`src/rtl/lieat_exu_com_csrctrl.sv`:
```
// Commit-stage CSR access sequencer: one CSR op, TRAP or MRET per handshake, read-then-write on a single-port CSR file.
// Optional feature: define LIEAT_CSR_MSTATUS_STACK_EN to let TRAP/MRET stack/unstack mstatus.
`ifndef XLEN
`define XLEN 32
`endif
`ifndef CSR_IDX
`define CSR_IDX 12
`endif

module lieat_exu_com_csrctrl (
    input  logic                clock,
    input  logic                reset,
    input  logic                req_valid,
    output logic                req_ready,
    input  logic [2:0]          req_op,
    input  logic [`CSR_IDX-1:0] req_idx,
    input  logic [`XLEN-1:0]    req_src,
    input  logic                req_src_zero,
    input  logic [`XLEN-1:0]    req_pc,
    input  logic [`XLEN-1:0]    req_cause,
    output logic                resp_valid,
    input  logic                resp_ready,
    output logic [`XLEN-1:0]    resp_rdata,
    output logic                csr_ena,
    output logic                csr_read,
    output logic                csr_write,
    output logic [`CSR_IDX-1:0] csr_idx,
    output logic [`CSR_IDX-1:0] csr_idx2,
    output logic [`XLEN-1:0]    csr_wdata,
    output logic [`XLEN-1:0]    csr_wdata2,
    input  logic [`XLEN-1:0]    csr_rdata
);

`ifdef LIEAT_CSR_MSTATUS_STACK_EN
    localparam logic STACK_EN = 1'b1;
`else
    localparam logic STACK_EN = 1'b0;
`endif

    localparam logic [2:0] OP_CSRRW = 3'd0;
    localparam logic [2:0] OP_CSRRS = 3'd1;
    localparam logic [2:0] OP_CSRRC = 3'd2;
    localparam logic [2:0] OP_TRAP  = 3'd3;
    localparam logic [2:0] OP_MRET  = 3'd4;

    localparam logic [`CSR_IDX-1:0] ADDR_MSTATUS = 12'h300;
    localparam logic [`CSR_IDX-1:0] ADDR_MEPC    = 12'h341;
    localparam logic [`CSR_IDX-1:0] ADDR_MCAUSE  = 12'h342;

    typedef enum logic [2:0] {
        ST_IDLE = 3'd0,
        ST_TRAP = 3'd1,
        ST_RD   = 3'd2,
        ST_WR   = 3'd3,
        ST_RESP = 3'd4
    } state_t;

    typedef struct packed {
        logic                req_ready;
        logic                resp_valid;
        logic [`XLEN-1:0]    resp_rdata;
        logic                csr_ena;
        logic                csr_read;
        logic                csr_write;
        logic [`CSR_IDX-1:0] csr_idx;
        logic [`CSR_IDX-1:0] csr_idx2;
        logic [`XLEN-1:0]    csr_wdata;
        logic [`XLEN-1:0]    csr_wdata2;
    } drive_t;

    // Modify step of the read-modify-write; TRAP/MRET rewrite the mstatus interrupt stack fields.
    function automatic logic [`XLEN-1:0] wr_data_f(input logic [2:0] op,
                                                   input logic [`XLEN-1:0] old,
                                                   input logic [`XLEN-1:0] src);
        logic [`XLEN-1:0] w;
        w = old;
        case (op)
            OP_CSRRW: w = src;
            OP_CSRRS: w = old | src;
            OP_CSRRC: w = old & ~src;
            OP_TRAP: begin
                w[7]     = old[3];
                w[3]     = 1'b0;
                w[12:11] = 2'b11;
            end
            OP_MRET: begin
                w[3]     = old[7];
                w[7]     = 1'b1;
                w[12:11] = 2'b11;
            end
            default: w = old;
        endcase
        return w;
    endfunction

    // Output image for a given state; evaluated on next-state values so every output is a flop.
    function automatic drive_t drive_f(input state_t st,
                                       input logic [2:0] op,
                                       input logic [`CSR_IDX-1:0] idx,
                                       input logic [`XLEN-1:0] src,
                                       input logic [`XLEN-1:0] pc,
                                       input logic [`XLEN-1:0] cause,
                                       input logic [`XLEN-1:0] old);
        drive_t d;
        d = '0;
        case (st)
            ST_IDLE: d.req_ready = 1'b1;
            ST_TRAP: begin
                d.csr_ena    = 1'b1;
                d.csr_write  = 1'b1;
                d.csr_idx    = ADDR_MEPC;
                d.csr_wdata  = {pc[`XLEN-1:1], 1'b0};
                d.csr_idx2   = ADDR_MCAUSE;
                d.csr_wdata2 = cause;
            end
            ST_RD: begin
                d.csr_ena  = 1'b1;
                d.csr_read = 1'b1;
                d.csr_idx  = idx;
                d.csr_idx2 = idx;
            end
            ST_WR: begin
                d.csr_ena    = 1'b1;
                d.csr_write  = 1'b1;
                d.csr_idx    = idx;
                d.csr_idx2   = idx;
                d.csr_wdata  = wr_data_f(op, old, src);
                d.csr_wdata2 = wr_data_f(op, old, src);
            end
            ST_RESP: begin
                d.resp_valid = 1'b1;
                d.resp_rdata = ((op == OP_TRAP) || (op == OP_MRET)) ? {`XLEN{1'b0}} : old;
            end
            default: d = '0;
        endcase
        return d;
    endfunction

    state_t              state_r, state_nxt_s;
    logic [2:0]          op_r, op_nxt_s;
    logic [`CSR_IDX-1:0] idx_r, idx_nxt_s;
    logic [`XLEN-1:0]    src_r, src_nxt_s;
    logic                src_zero_r, src_zero_nxt_s;
    logic [`XLEN-1:0]    pc_r, pc_nxt_s;
    logic [`XLEN-1:0]    cause_r, cause_nxt_s;
    logic [`XLEN-1:0]    old_r, old_nxt_s;
    logic                no_write_s;
    drive_t              drive_r, drive_nxt_s;

    assign no_write_s = (((op_r == OP_CSRRS) || (op_r == OP_CSRRC)) && src_zero_r) || (op_r > OP_MRET);

    // Next-state and request/old-value capture logic.
    always_comb begin
        state_nxt_s    = state_r;
        op_nxt_s       = op_r;
        idx_nxt_s      = idx_r;
        src_nxt_s      = src_r;
        src_zero_nxt_s = src_zero_r;
        pc_nxt_s       = pc_r;
        cause_nxt_s    = cause_r;
        old_nxt_s      = old_r;
        case (state_r)
            ST_IDLE: begin
                if (req_valid) begin
                    op_nxt_s       = req_op;
                    // TRAP and MRET always target mstatus in their RD/WR phase
                    idx_nxt_s      = ((req_op == OP_TRAP) || (req_op == OP_MRET)) ? ADDR_MSTATUS : req_idx;
                    src_nxt_s      = req_src;
                    src_zero_nxt_s = req_src_zero;
                    pc_nxt_s       = req_pc;
                    cause_nxt_s    = req_cause;
                    if (req_op == OP_TRAP) begin
                        state_nxt_s = ST_TRAP;
                    end else if ((req_op == OP_MRET) && !STACK_EN) begin
                        state_nxt_s = ST_RESP;
                    end else begin
                        state_nxt_s = ST_RD;
                    end
                end else begin
                    state_nxt_s = ST_IDLE;
                end
            end
            ST_TRAP: state_nxt_s = STACK_EN ? ST_RD : ST_RESP;
            ST_RD: begin
                old_nxt_s   = csr_rdata;
                state_nxt_s = no_write_s ? ST_RESP : ST_WR;
            end
            ST_WR:   state_nxt_s = ST_RESP;
            ST_RESP: state_nxt_s = resp_ready ? ST_IDLE : ST_RESP;
            default: state_nxt_s = ST_IDLE;
        endcase
        drive_nxt_s = drive_f(state_nxt_s, op_nxt_s, idx_nxt_s, src_nxt_s, pc_nxt_s, cause_nxt_s, old_nxt_s);
    end

    // State, latched request and registered outputs with synchronous active-low reset.
    always_ff @(posedge clock) begin
        if (!reset) begin
            state_r    <= ST_IDLE;
            op_r       <= 3'd0;
            idx_r      <= {`CSR_IDX{1'b0}};
            src_r      <= {`XLEN{1'b0}};
            src_zero_r <= 1'b0;
            pc_r       <= {`XLEN{1'b0}};
            cause_r    <= {`XLEN{1'b0}};
            old_r      <= {`XLEN{1'b0}};
            drive_r    <= drive_f(ST_IDLE, 3'd0, {`CSR_IDX{1'b0}}, {`XLEN{1'b0}},
                                  {`XLEN{1'b0}}, {`XLEN{1'b0}}, {`XLEN{1'b0}});
        end else begin
            state_r    <= state_nxt_s;
            op_r       <= op_nxt_s;
            idx_r      <= idx_nxt_s;
            src_r      <= src_nxt_s;
            src_zero_r <= src_zero_nxt_s;
            pc_r       <= pc_nxt_s;
            cause_r    <= cause_nxt_s;
            old_r      <= old_nxt_s;
            drive_r    <= drive_nxt_s;
        end
    end

    assign req_ready  = drive_r.req_ready;
    assign resp_valid = drive_r.resp_valid;
    assign resp_rdata = drive_r.resp_rdata;
    assign csr_ena    = drive_r.csr_ena;
    assign csr_read   = drive_r.csr_read;
    assign csr_write  = drive_r.csr_write;
    assign csr_idx    = drive_r.csr_idx;
    assign csr_idx2   = drive_r.csr_idx2;
    assign csr_wdata  = drive_r.csr_wdata;
    assign csr_wdata2 = drive_r.csr_wdata2;

endmodule
```
`config.mk`:
```
export PLATFORM = ihp-sg13g2
export DESIGN_NAME = lieat_exu_com_csrctrl
export DESIGN_NICKNAME = d
export VERILOG_FILES = /design/src/rtl/lieat_exu_com_csrctrl.sv
export SDC_FILE = /design/constraint.sdc
export NUM_CORES = 1
export LEC_CHECK = 0
export ABC_AREA = 1
export BUFFER_PORTS_ARGS = -buffer_cell sg13g2_buf_2
export CORE_ASPECT_RATIO = 1.25
export CORE_MARGIN = 24
export CORE_UTILIZATION = 49
export CTS_BUF_LIST = sg13g2_buf_4 sg13g2_buf_8
export DETAILED_ROUTE_END_ITERATION = 10
export PLACE_DENSITY = 0.8
export SLEW_MARGIN = 20
export SYNTH_ARGS = -nofsm -noshare
export SYNTH_HDL_FRONTEND = slang
export SYNTH_SLANG_ARGS = --single-unit
```
`constraint.sdc`:
```
create_clock -name clock -period 1.3 [get_ports clock]
set_input_delay 0.065 -clock clock [delete_from_list [all_inputs] [get_ports clock]]
set_output_delay 0.065 -clock clock [all_outputs]
set_load 0.01 [all_outputs]
```
* Word-level counts from Yosys, hierarchy flattened *
Cells that the tools add are included.
W data, S select, Z words.

storage, ports and cells
  register bits = 272
  bits in latches = 0
  RAM bits = 0
  memory bits (read-only) = 0
  bits of input ports = 148
  memories = 0

operators by class
  add/subtract/negate cells = 0
  multipliers = 0
  div/mod/pow operators = 0
  magnitude comparators = 1
  eq/ne operators = 16
  shift operators = 0
  multiplexer cells = 33
  bitwise operators = 5
  reductions and logical operators = 15

operator list
  cell                  number
  $mux W32              8
  $pmux W64 S2          1
  $pmux W19 S3          1
  $pmux W24 S2          1
  $mux W12              3
  $mux W33              1
  $and A32 B32 Y32      1
  $not A32 Y32          1
  $or A32 B32 Y32       1
  $pmux W3 S3           3
  $eq A3 B2 Y1 const B  8
  $mux W3               7
  $eq A3 B1 Y1 const B  4
  $eq A3 B3 Y1 const B  4
  $pmux W3 S4           1
  $pmux W1 S5           2
  $logic_not A3 Y1      3
  $pmux W2 S4           1
  $reduce_or A2 Y1      4
  $reduce_or A3 Y1      2
  $logic_or A1 B1 Y1    4
  $mux W1               4
  $gt A3 B3 Y1 const B  1
  $not A1 Y1            2
  2 further kinds       2

* Depth between registers and ports, before layout *
Gate-level depths: netlist (run 1).

  depth in word-level cells = 9
  depth in mapped cells = 15

* Worst setup path before layout (run 1) *
OpenSTA, ideal clock, no wires.

  path type = flip-flop to flip-flop
  start point = register state_r[0]
  end point = register drive_r (netlist bit csr_wdata2[10])
  setup time = 124 ps
  arrival time = 1167 ps
  required time = 1176 ps
  setup slack = 9 ps
  stages on the path, launching flop included = 15
  period minus slack after synthesis = 1291 ps
  path through = dfrbpq_1 nor2_2 nand2_2 buf_4 nand2_1 nand2_2 nand2_1 nand2_2 inv_4 buf_16 buf_16 a21oi_2 o21ai_1 nand2_2 a21oi_2

on the way
  longest elaborated chain between the ends = 6
  elaborated cells on any way between the ends = 21

ends and longest elaborated chain
  item                                                                 RTL line  RTL
  from (decl)                                                          139       state_t state_r, state_nxt_s;
  from (signal assigned)                                               209       state_r <= state_nxt_s;
  parallel branches: the longest is 5 deep, another holds $pmux W3 S4  --
  $pmux W64 S2 (*)                                                     106       case (st)
  to (signal assigned)                                                 206       drive_r <= drive_f(ST_IDLE, 3'd0, {`CSR_IDX{1'b0}}, {`XLEN{1'b0}},
  to (signal assigned)                                                 217       drive_r <= drive_nxt_s;
  to (decl)                                                            148       drive_t drive_r, drive_nxt_s;

Every way passes the cells marked *.
A chain may end at the register's enable or synchronous reset.

* Worst setup path in the final report (run 1) *
  start point = register state_r[2]
  end point = register drive_r (netlist bit csr_wdata2[19])

on the way
  longest elaborated chain between the ends = 6
  elaborated cells on any way between the ends = 21

ends and longest elaborated chain
  item                                                                 RTL line
  parallel branches: the longest is 5 deep, another holds $pmux W3 S4  --
  $pmux W64 S2 (*)                                                     106

Marked as above.

==> summary.txt, run 1 <==
Power and ir drop
  – Pwr Density: 702 nW/um^2
  – Power consumption: 18.7 mW
  – Leak: 824 nW
  – Max VDD drop: around 11000 uV

Final layout
  – Final nets: between 1500 and 2000
  – Ratio of cells with drive above 1 in the final layout: 34.5%
  – Antenna cells: 0
  – Fill cells: around 1600
  – Area delta synth->final: 46.4%

Die
  – I/O pin count: 273
  – Die Footprint: 58200 um^2
  – Placement Rows: 56
  – Tap Count: 0
  – Die Ht: 264 um
  – Die W: 221 um
  – Starting density of the core: 50.0%
  – Core area: 36500 um^2

Drt
  – DRT Wirelength: between 40000 and 50000 um
  – Vias per std cell: 5.01
  – Post-route ant nets: 0
  – Remaining DRCs: 0
  – Metal3 Wirelength: roughly 18000 um
  – Metal2 wire length: between 20000 and 30000 um
  – Vias: 9029
  – Mean routed wirelength per cell: 26.1 um
  – Number of DRC markers in iteration 0: 417
  – Metal4 routed WL: 1570 um
  – Pre-antenna DRT Iters: 4

Placed design
  – Port buffer count: 271
  – Detailed-placement wirelength estimate: 35400 um
  – RePlAce Congestion: 0.582

Run status
  – Status: complete, but fails checks
  – Violated checks: setup timing

Setup path
  – Worst EP arrival: between 1.5 and 2 ns
  – Critical-path maximum fanout: 5
  – CP startpoint kind: flip-flop
  – CP endpoint kind: flip-flop
  – Worst EP required: 1.44 ns
  – Crit Path Category: flip-flop to flip-flop

Clocking
  – H-tree depth: 2
  – Num CTS Buffers: 33
  – Root Driver: buf_8
  – Later-pin clock latency in the skew report: approximately 0.27 ns
  – CTS tree: done
  – Clock Path Buffers: 3
  – CTS Sinks: 223
  – Clock slew at reported path FFs: 0.03 ns

Synthesis
  – Synth unique cells: 24
  – Area leader, netlist: dfrbpq_1
  – Mapped Area: 18200 um^2
  – Main area contributors after synthesis: dfrbpq_1 60%, nor2_1 7.1%, nand2b_1 6.1%
  – FF+latch count, synth: 223
  – Syn Inst Count: 1043
  – Share of the synthesized area in the top cell type: between 50% and 60%
  – Avg Cell Area, Syn: 17.5 um^2
  – Synth Warn #: 1
  – Sequential share of the synthesized area: between 50 and 60%

STA
  – Fin Setup TNS: -9.04 ns
  – Rel. slew slack: 89.1%
  – RSZ-0062 raised after global routing: yes
  – Final Max Slew Viols: 0
  – Setup-failing EPs final: slightly above 100
  – Period utilisation layout: 112%
  – Fin crit period: 1.45 ns
  – Worst Skew: 0.00683 ns
  – Final WS setup: -0.154 ns
  – Highest clock rate: 688 MHz
  – Worst slew pin tran: 0.273 ns
  – Max-fanout violation count: 0
  – Final hold viol count: 0

Min path
  – Tightest Hold Check Type: primary input to flip-flop

Global routing
  – Largest net degree at the start of global routing: 9
  – First-pass GRT wire length: around 67000 um
  – Antenna violations before repair: 0
  – GR Overflow Total: 0
  – Number of global-route vias before repair: 9005
  – Total Routing Usage GR: ~10%

Flow run
  – Max cap viols: 0
## cell type report
| class | count | area (um^2) | share of cell area [%] |
|---|---|---|---|
| Clock buffer | 33 | 778 | 2.91 |
| Clock inverter | 1 | 5.44 | 0.0204 |
| Inverter | 54 | 321 | 1.20 |
| Multi-Input combinational cell | 689 | 6630 | 24.8 |
| Sequential cell | 223 | 10900 | 40.9 |
| Tie cell | 223 | 1620 | 6.06 |
| Timing Repair Buffer | 578 | 6440 | 24.1 |
## sequential cells by signal (all words and copies together) (netlist names), 2 cells and up
name        count
csr_wdata2     32
csr_wdata      32
old_r          32
resp_rdata     32
src_r          32
pc_r           17
csr_idx        12
idx_r          12
cause_r        10
op_r            3
state_r         3
csr_idx2        2
## logic make-up (layout without fill, tap and decap cells)
group	after synthesis	count (layout)	synth area share (%)
buffers and inverters	130	666	6.20
other	1	223	0.0398
AO/OA/AOI/OAI	212	212	12.4
flip-flops	223	223	59.9
AND/OR/NAND/NOR	477	477	21.5
## cells in the final DEF, fill, tap and decap left out, types with 5 or more instances in the layout
cell / count
buf_2: 299
tiehi: 223
dfrbpq_1: 221
buf_1: 159
nor2_1: 134
nand2b_1: 122
o21ai_1: 97
a21oi_2: 85
buf_8: 75
nand2_1: 65
nand2_2: 55
nor2_2: 49
inv_1: 46
dlygate4sd3_1: 44
nor2b_1: 25
buf_4: 22
a21oi_1: 20
buf_16: 12
a22oi_1: 10
nor2b_2: 8
nor3_1: 7
inv_2: 6
nand3_1: 5
## stage by stage
step	util, %	setup slack, ns	cells	hold WS (ns)	cell area [um^2]
5_1_grt	73.3	-0.234	1801	0.00386	26700
2_1_floorplan	-	0.00875	1265	0.176	19900
3_3_place_gp	65.1	-0.117	1683	0.244	23700
6_report	73.3	-0.154	1801	0.0289	26700
4_1_cts	70.9	-0.0903	1782	0.00254	25900
3_5_place_dp	65.1	-0.168	1684	0.245	23700
## cell usage after synthesis
cell type / instances
dfrbpq_1: 223
nor2_1: 178
nand2b_1: 123
o21ai_1: 97
nand2_1: 89
a21oi_2: 59
inv_1: 51
a21oi_1: 46
buf_1: 36
nor2b_1: 33
nand2_2: 31
buf_2: 21
buf_4: 15
a22oi_1: 10
nor3_1: 10
nand3_1: 5
nor2_2: 5
buf_16: 3
inv_2: 2
nand2b_2: 2
buf_8: 1
inv_4: 1
or3_1: 1
tiehi: 1
## where the power goes
part | internal (mW) | switching (mW)
sequential | 10.1 | 0.105
combinational | 2.50 | 2.55
clock | 1.87 | 1.60
total | 14.5 | 4.25
## final timing paths
path                      start        endpoint  slack (ns)  cells after the start
hold reg to reg      src_zero_r      src_zero_r        0.31                      2
setup reg to reg     state_r[2]  csr_wdata2[19]       -0.15                     14
hold / removal    req_cause[25]     cause_r[25]        0.03                      3
setup / recovery     state_r[2]  csr_wdata2[19]       -0.15                     14
## critical path, cell delays in order, from the launching register on
cell and delay, ns:
dfrbpq_2 0.19, nor2_2 0.08, nand2_2 0.11, nand2b_2 0.05
nand2_2 0.07, buf_1 0.09, nand2_2 0.05, buf_4 0.10
buf_8 0.08, buf_16 0.07, buf_2 0.09, a21oi_2 0.06
o21ai_1 0.11, nand2_2 0.10, a21oi_2 0.08
## what timing repair did
item	in CTS	in global routing
setup buffers	22	22
gates resized for setup	88	115
pin swaps	15	40
setup endpoints to repair	119	137
hold buffers	43	1
endpoints found under the hold margin	43	1
## per-layer routing
layer / vias to the layer above / global-route usage, % / share of wire (%)
Metal3: 214 / 14.4 / 39
Metal2: 4021 / 27.5 / 58
Metal4: 0 / 0.0757 / 3.3
Metal5: - / 0 / 0
Metal1: 4794 / - / -
(Power assumes the default switching activity.)
==> run 2: changes to the inputs <==
==> constraint.sdc (replaced) <==
create_clock -name clock -period 1.3 [get_ports clock]
set_input_delay 0.13 -clock clock [delete_from_list [all_inputs] [get_ports clock]]
set_output_delay 0.13 -clock clock [all_outputs]
set_load 0.01 [all_outputs]
==> summary.txt, run 2 (synthesis results as in run 1) <==
Run status
  – Status: complete, but fails checks
  – Violated checks: setup timing

STA
  – Setup-failing EPs final: roughly 110
  – Hold WS: 0.0386 ns
  – Worst Skew: roughly 0.0050 ns
  – Final WS setup: -0.144 ns
  – RSZ-0062 raised after global routing: yes
  – Max-fanout violation count: 0
  – Fin crit period: 1.44 ns
  – Final hold viol count: 0
  – Worst slew pin tran: 0.221 ns
  – Period utilisation layout: 111%
  – Final Max Slew Viols: 0
  – Highest clock rate: 692 MHz
  – Rel. slew slack: 91.2%

Setup path
  – Crit path top cell by count: nand2_2
  – Worst path top cell family by delay: simple AND/OR/NAND/NOR gates
  – Crit Path Category: flip-flop to flip-flop
  – Critical-path maximum fanout: 7
  – Crit path cell chain: nor2_2 -> nand2_2 -> nand2b_2 -> nand2_2 -> nand2_2 -> nand2_2 -> inv_4 -> buf_16 -> buf_16 -> a21oi_2 -> o21ai_1 -> nand2_2 -> a21oi_2
  – Worst EP required: 1.45 ns
  – WP buf/inv: 3
  – Slowest-stage cell, CP: dfrbpq_2
  – CP startpoint kind: flip-flop
  – Worst EP arrival: ~1.6 ns
  – CP peak stage delay: 0.19 ns
  – CP endpoint kind: flip-flop

Final layout
  – Finished Layout Cells: approximately 1800
  – Most frequent cells in the layout: 308 x buf_2, 223 x tiehi, 220 x dfrbpq_1, 170 x buf_1, 138 x nor2_1
  – Antenna cells: 0
  – Most common cell after layout, fill and taps aside: buf_2
  – Fill cells: around 1700
  – Final nets: 1918
  – Final Util: 71.1%
  – Area delta synth->final: 42.2%
  – Ratio of cells with drive above 1 in the final layout: between 30 and 40%

Drt
  – DRT Wirelength: roughly 43000 um
  – Pre-antenna DRT Iters: 5
  – Vias per std cell: 4.88
  – Remaining DRCs: 0
  – Post-route ant nets: 0
  – Mean routed wirelength per cell: between 20 and 25 um
  – Vias: 8633
  – Number of DRC markers in iteration 0: 410

Die
  – Die Ht: 264 um
  – Placement Rows: 56
  – Starting density of the core: 50.0%
  – Die W: 221 um
  – Tap Count: 0
  – Die Footprint: 58200 um^2
  – I/O pin count: 273
  – Core area: around 36000 um^2

Placed design
  – Port buffer count: ~270
  – Placed instance count: 1692
  – Worst slack at placement: -0.191 ns
  – RePlAce Congestion: just under 0.6
  – Detailed-placement wirelength estimate: 35300 um

Global routing
  – Metal2 Track Usage GR: between 20% and 30%
  – Number of global-route vias before repair: 8637
  – Antenna violations before repair: 0
  – Total Routing Usage GR: 9.64%
  – First-pass GRT wire length: 63300 um
  – Largest net degree at the start of global routing: 9
  – GR Overflow Total: 0
  – GR Layer Usage Metal4: 0%
  – Grt Metal3 use: between 10 and 15%
  – Most crowded layer after global routing: Metal2

Clocking
  – Clock slew at reported path FFs: ~0.03 ns
  – CTS Sinks: 223
  – Later-pin clock latency in the skew report: 0.27 ns
  – H-tree depth: 2
  – Root Driver: buf_8
  – Clock Path Buffers: 3
  – CTS tree: done
  – Num CTS Buffers: 33
  – Post-cts hold buffer count: 0

Power and ir drop
  – Pwr Density: 712 nW/um^2
  – Max VDD drop: 10300 uV
  – Leak: 848 nW

Flow run
  – Max cap viols: 0

Min path
  – Tightest Hold Check Type: primary input to flip-flop
[run 2: area by class of cell]
| cell class | instances | area (um^2) | share of cell area [%] |
|---|---|---|---|
| clock inverters | 1 | 5.44 | 0.0210 |
| clock buffers | 33 | 778 | 3.00 |
| repair buffers | 546 | 5740 | 22.1 |
| multi-input cells | 689 | 6550 | 25.2 |
| inverters | 54 | 328 | 1.27 |
| flip-flops and latches | 223 | 10900 | 42.1 |
| tie cells | 223 | 1620 | 6.24 |
[run 2: metal layers]
| metal | routed length [um] | share of wire (%) |
|---|---|---|
| Metal2 | 25000 | 58 |
| Metal5 | 0 | 0 |
| Metal3 | 17500 | 40 |
| Metal4 | 990 | 2.3 |
[run 2: worst reg2reg max path, stage delays in order, from the launching register on]
cell      delay, ns
dfrbpq_2       0.19
nor2_2         0.09
nand2_2        0.15
nand2b_2       0.06
nand2_2        0.09
nand2_2        0.06
nand2_2        0.07
inv_4          0.06
buf_16         0.09
buf_16         0.06
a21oi_2        0.02
o21ai_1        0.15
nand2_2        0.15
a21oi_2        0.09
[run 2: through the flow]
stage	instance area [um^2]	power [mW]	setup TNS, ns
after floorplan	19900	12.7	0
after global placement	23800	14.1	-6.75
after detailed placement	23800	14.2	-10.37
after CTS	25400	18.1	-6.71
after global routing	25900	19.3	-19.59
final	25900	18.5	-9.87
[run 2: repair_timing]
action / CTS / global route
pin swaps: 27 / 41
hold endpoints to repair: 0 / 0
setup endpoints to repair: 106 / 146
setup buffers: 37 / 16
resized for setup: 99 / 93
[run 2: path summary, 6_finish.rpt]
check / endpoint / start / slack, ns / cells past startpoint
max: csr_wdata[26] / state_r[0] / -0.14 / 13
min: csr_wdata2[1] / req_cause[1] / 0.04 / 3
max reg2reg: csr_wdata[26] / state_r[0] / -0.14 / 13
min reg2reg: src_zero_r / src_zero_r / 0.32 / 2
[run 2: report_power, final]
group | total, mW | switching [mW] | internal, mW
Sequential | 10.2 | 0.0973 | 10.1
Clock | 3.48 | 1.60 | 1.87
Combinational | 4.78 | 2.43 | 2.35
Total | 18.5 | 4.13 | 14.3
==> run 3: changes to the inputs <==
--- a/config.mk
+++ b/config.mk
@@ -9,10 +9,11 @@
 export BUFFER_PORTS_ARGS = -buffer_cell sg13g2_buf_2
 export CORE_ASPECT_RATIO = 1.25
 export CORE_MARGIN = 24
-export CORE_UTILIZATION = 49
+export CORE_UTILIZATION = 55
 export CTS_BUF_LIST = sg13g2_buf_4 sg13g2_buf_8
+export CTS_CLUSTER_SIZE = 4
 export DETAILED_ROUTE_END_ITERATION = 10
-export PLACE_DENSITY = 0.8
+export PLACE_DENSITY = 0.85
 export SLEW_MARGIN = 20
 export SYNTH_ARGS = -nofsm -noshare
 export SYNTH_HDL_FRONTEND = slang
==> constraint.sdc (replaced) <==
create_clock -name clock -period 1.8 [get_ports clock]
set_input_delay 0.18 -clock clock [delete_from_list [all_inputs] [get_ports clock]]
set_output_delay 0.18 -clock clock [all_outputs]
set_load 0.01 [all_outputs]
==> summary.txt, run 3 (synthesis results as in run 1) <==
Run status
  – Status: complete, no violations

Setup path
  – CP endpoint kind: flip-flop
  – Worst EP arrival: between 1.5 and 2 ns
  – Slowest-stage cell, CP: dfrbpq_1
  – CP startpoint kind: flip-flop
  – Crit Path Category: flip-flop to flip-flop
  – Crit path cell chain: nor2_2 -> nand2_2 -> nand2_1 -> nand2_2 -> nand2_2 -> buf_1 -> buf_2 -> a21oi_2 -> o21ai_1 -> nand2_2 -> a21oi_2
  – Critical-path maximum fanout: 8
  – CP peak stage delay: 0.20 ns
  – Crit path top cell by count: nand2_2
  – Worst EP required: around 2.0 ns

Drt
  – Remaining DRCs: 0
  – Number of DRC markers in iteration 0: ~340
  – Vias: 8241
  – Pre-antenna DRT Iters: 4
  – Vias per std cell: 5.04
  – Mean routed wirelength per cell: 26.0 um
  – DRT Wirelength: 42500 um
  – Post-route ant nets: 0

STA
  – Rel. slew slack: 89.7%
  – Highest clock rate: between 600 and 700 MHz
  – Final hold viol count: 0
  – RSZ-0062 raised after global routing: no
  – Worst slew pin tran: 0.258 ns
  – Fin Setup TNS: 0 ns
  – Setup-failing EPs final: 0
  – Max-fanout violation count: 0
  – Final WS setup: 0.152 ns
  – Period utilisation layout: 91.6%
  – Final Max Slew Viols: 0
  – Fin crit period: 1.65 ns
  – Worst Skew: 0.00840 ns

Global routing
  – GR Overflow Total: 0
  – Number of global-route vias before repair: 8311
  – Total Routing Usage GR: 10.4%
  – Largest net degree at the start of global routing: 9
  – First-pass GRT wire length: 61900 um
  – Antenna violations before repair: 0

Clocking
  – Root Driver: buf_8
  – CTS tree: done
  – Clock Path Buffers: 3
  – Clock slew at reported path FFs: around 0.03 ns
  – Later-pin clock latency in the skew report: 0.29 ns
  – Num CTS Buffers: 65
  – H-tree depth: 3
  – CTS Sinks: about 220

Final layout
  – Final Util: about 73%
  – Ratio of cells with drive above 1 in the final layout: 28.5%
  – Fill cells: roughly 1500
  – Register Area: 10900 um^2
  – Area delta synth->final: 31.2%
  – Antenna cells: 0
  – Most frequent cells in the layout: 290 x buf_2, 223 x dfrbpq_1, 223 x tiehi, 178 x nor2_1, 123 x nand2b_1
  – Final nets: 1784
  – Multi-input gate area: 6190 um^2
  – Finished Layout Cells: about 1600
  – Most common cell after layout, fill and taps aside: buf_2

Power and ir drop
  – Leak: 702 nW
  – Max VDD drop: 12200 uV
  – Pwr Density: 579 nW/um^2
  – Power consumption: 13.9 mW

Die
  – Starting density of the core: a little under three fifths
  – Tap Count: 0
  – Core area: 32600 um^2
  – I/O pin count: 273
  – Placement Rows: 53
  – Die W: 211 um
  – Die Ht: 252 um
  – Die Footprint: 53100 um^2

Min path
  – Tightest Hold Check Type: primary input to flip-flop

Placed design
  – Worst slack at placement: 0.117 ns
  – RePlAce Congestion: just under 0.6
  – Detailed-placement wirelength estimate: 33600 um
  – Placed instance count: 1566
  – Port buffer count: about 270

Flow run
  – Max cap viols: 0
-- run 3: cell count changes in the layout (fill, tap and decap cells not counted), sizes merged --
cell	change
buf	-134
-- run 3: routing by layer --
layer / wire length (um) / global-route usage (%)
Metal2: 24000 / 27.9
Metal3: 17500 / 15.2
Metal5: 0 / 0
Metal4: 904 / 0
-- run 3: layout make-up --
class | instances | area share (%)
clock buffers | 65 | 6.40
clock inverters | 1 | 0.0227
inverters | 54 | 1.27
multi-input cells | 689 | 25.8
flip-flops and latches | 223 | 45.6
tie cells | 223 | 6.76
repair buffers | 380 | 14.1
-- run 3: critical path, delay by kind of cell, from the launching register on --
family,cells,cell delay (ns)
flip-flops,1,0.20
AO/OA/AOI/OAI,3,0.29
AND/OR/NAND/NOR,6,0.65
buffers and inverters,2,0.39
-- run 3: through the flow --
| stage | instance area, um^2 | hold slack [ns] |
|---|---|---|
| 6_report | 24000 | 0.0727 |
| 3_5_place_dp | 22400 | 0.291 |
| 4_1_cts | 23900 | 0.0507 |
| 2_1_floorplan | 19900 | 0.269 |
| 5_1_grt | 24000 | 0.0527 |
| 3_3_place_gp | 22400 | 0.281 |
-- run 3: repair_timing --
action                                  CTS  global route
endpoints found under the setup margin    0            21
gates resized for setup                   0             7
hold buffers                              0             0
setup buffers                             0             3
-- run 3: power breakdown --
| group | internal (mW) | switching (mW) |
|---|---|---|
| clock | 2.64 | 1.46 |
| combinational | 0.882 | 1.48 |
| sequential | 7.33 | 0.0797 |
-- run 3: worst paths after layout --
path / cells after the start / start / slack, ns / endpoint
worst min register to register: 2 / src_zero_r / 0.30 / src_zero_r
worst max register to register: 11 / state_r[2] / 0.15 / csr_wdata2[15]
worst min-delay path: 3 / req_cause[7] / 0.07 / csr_wdata2[7]
worst max-delay path: 11 / state_r[2] / 0.15 / csr_wdata2[15]
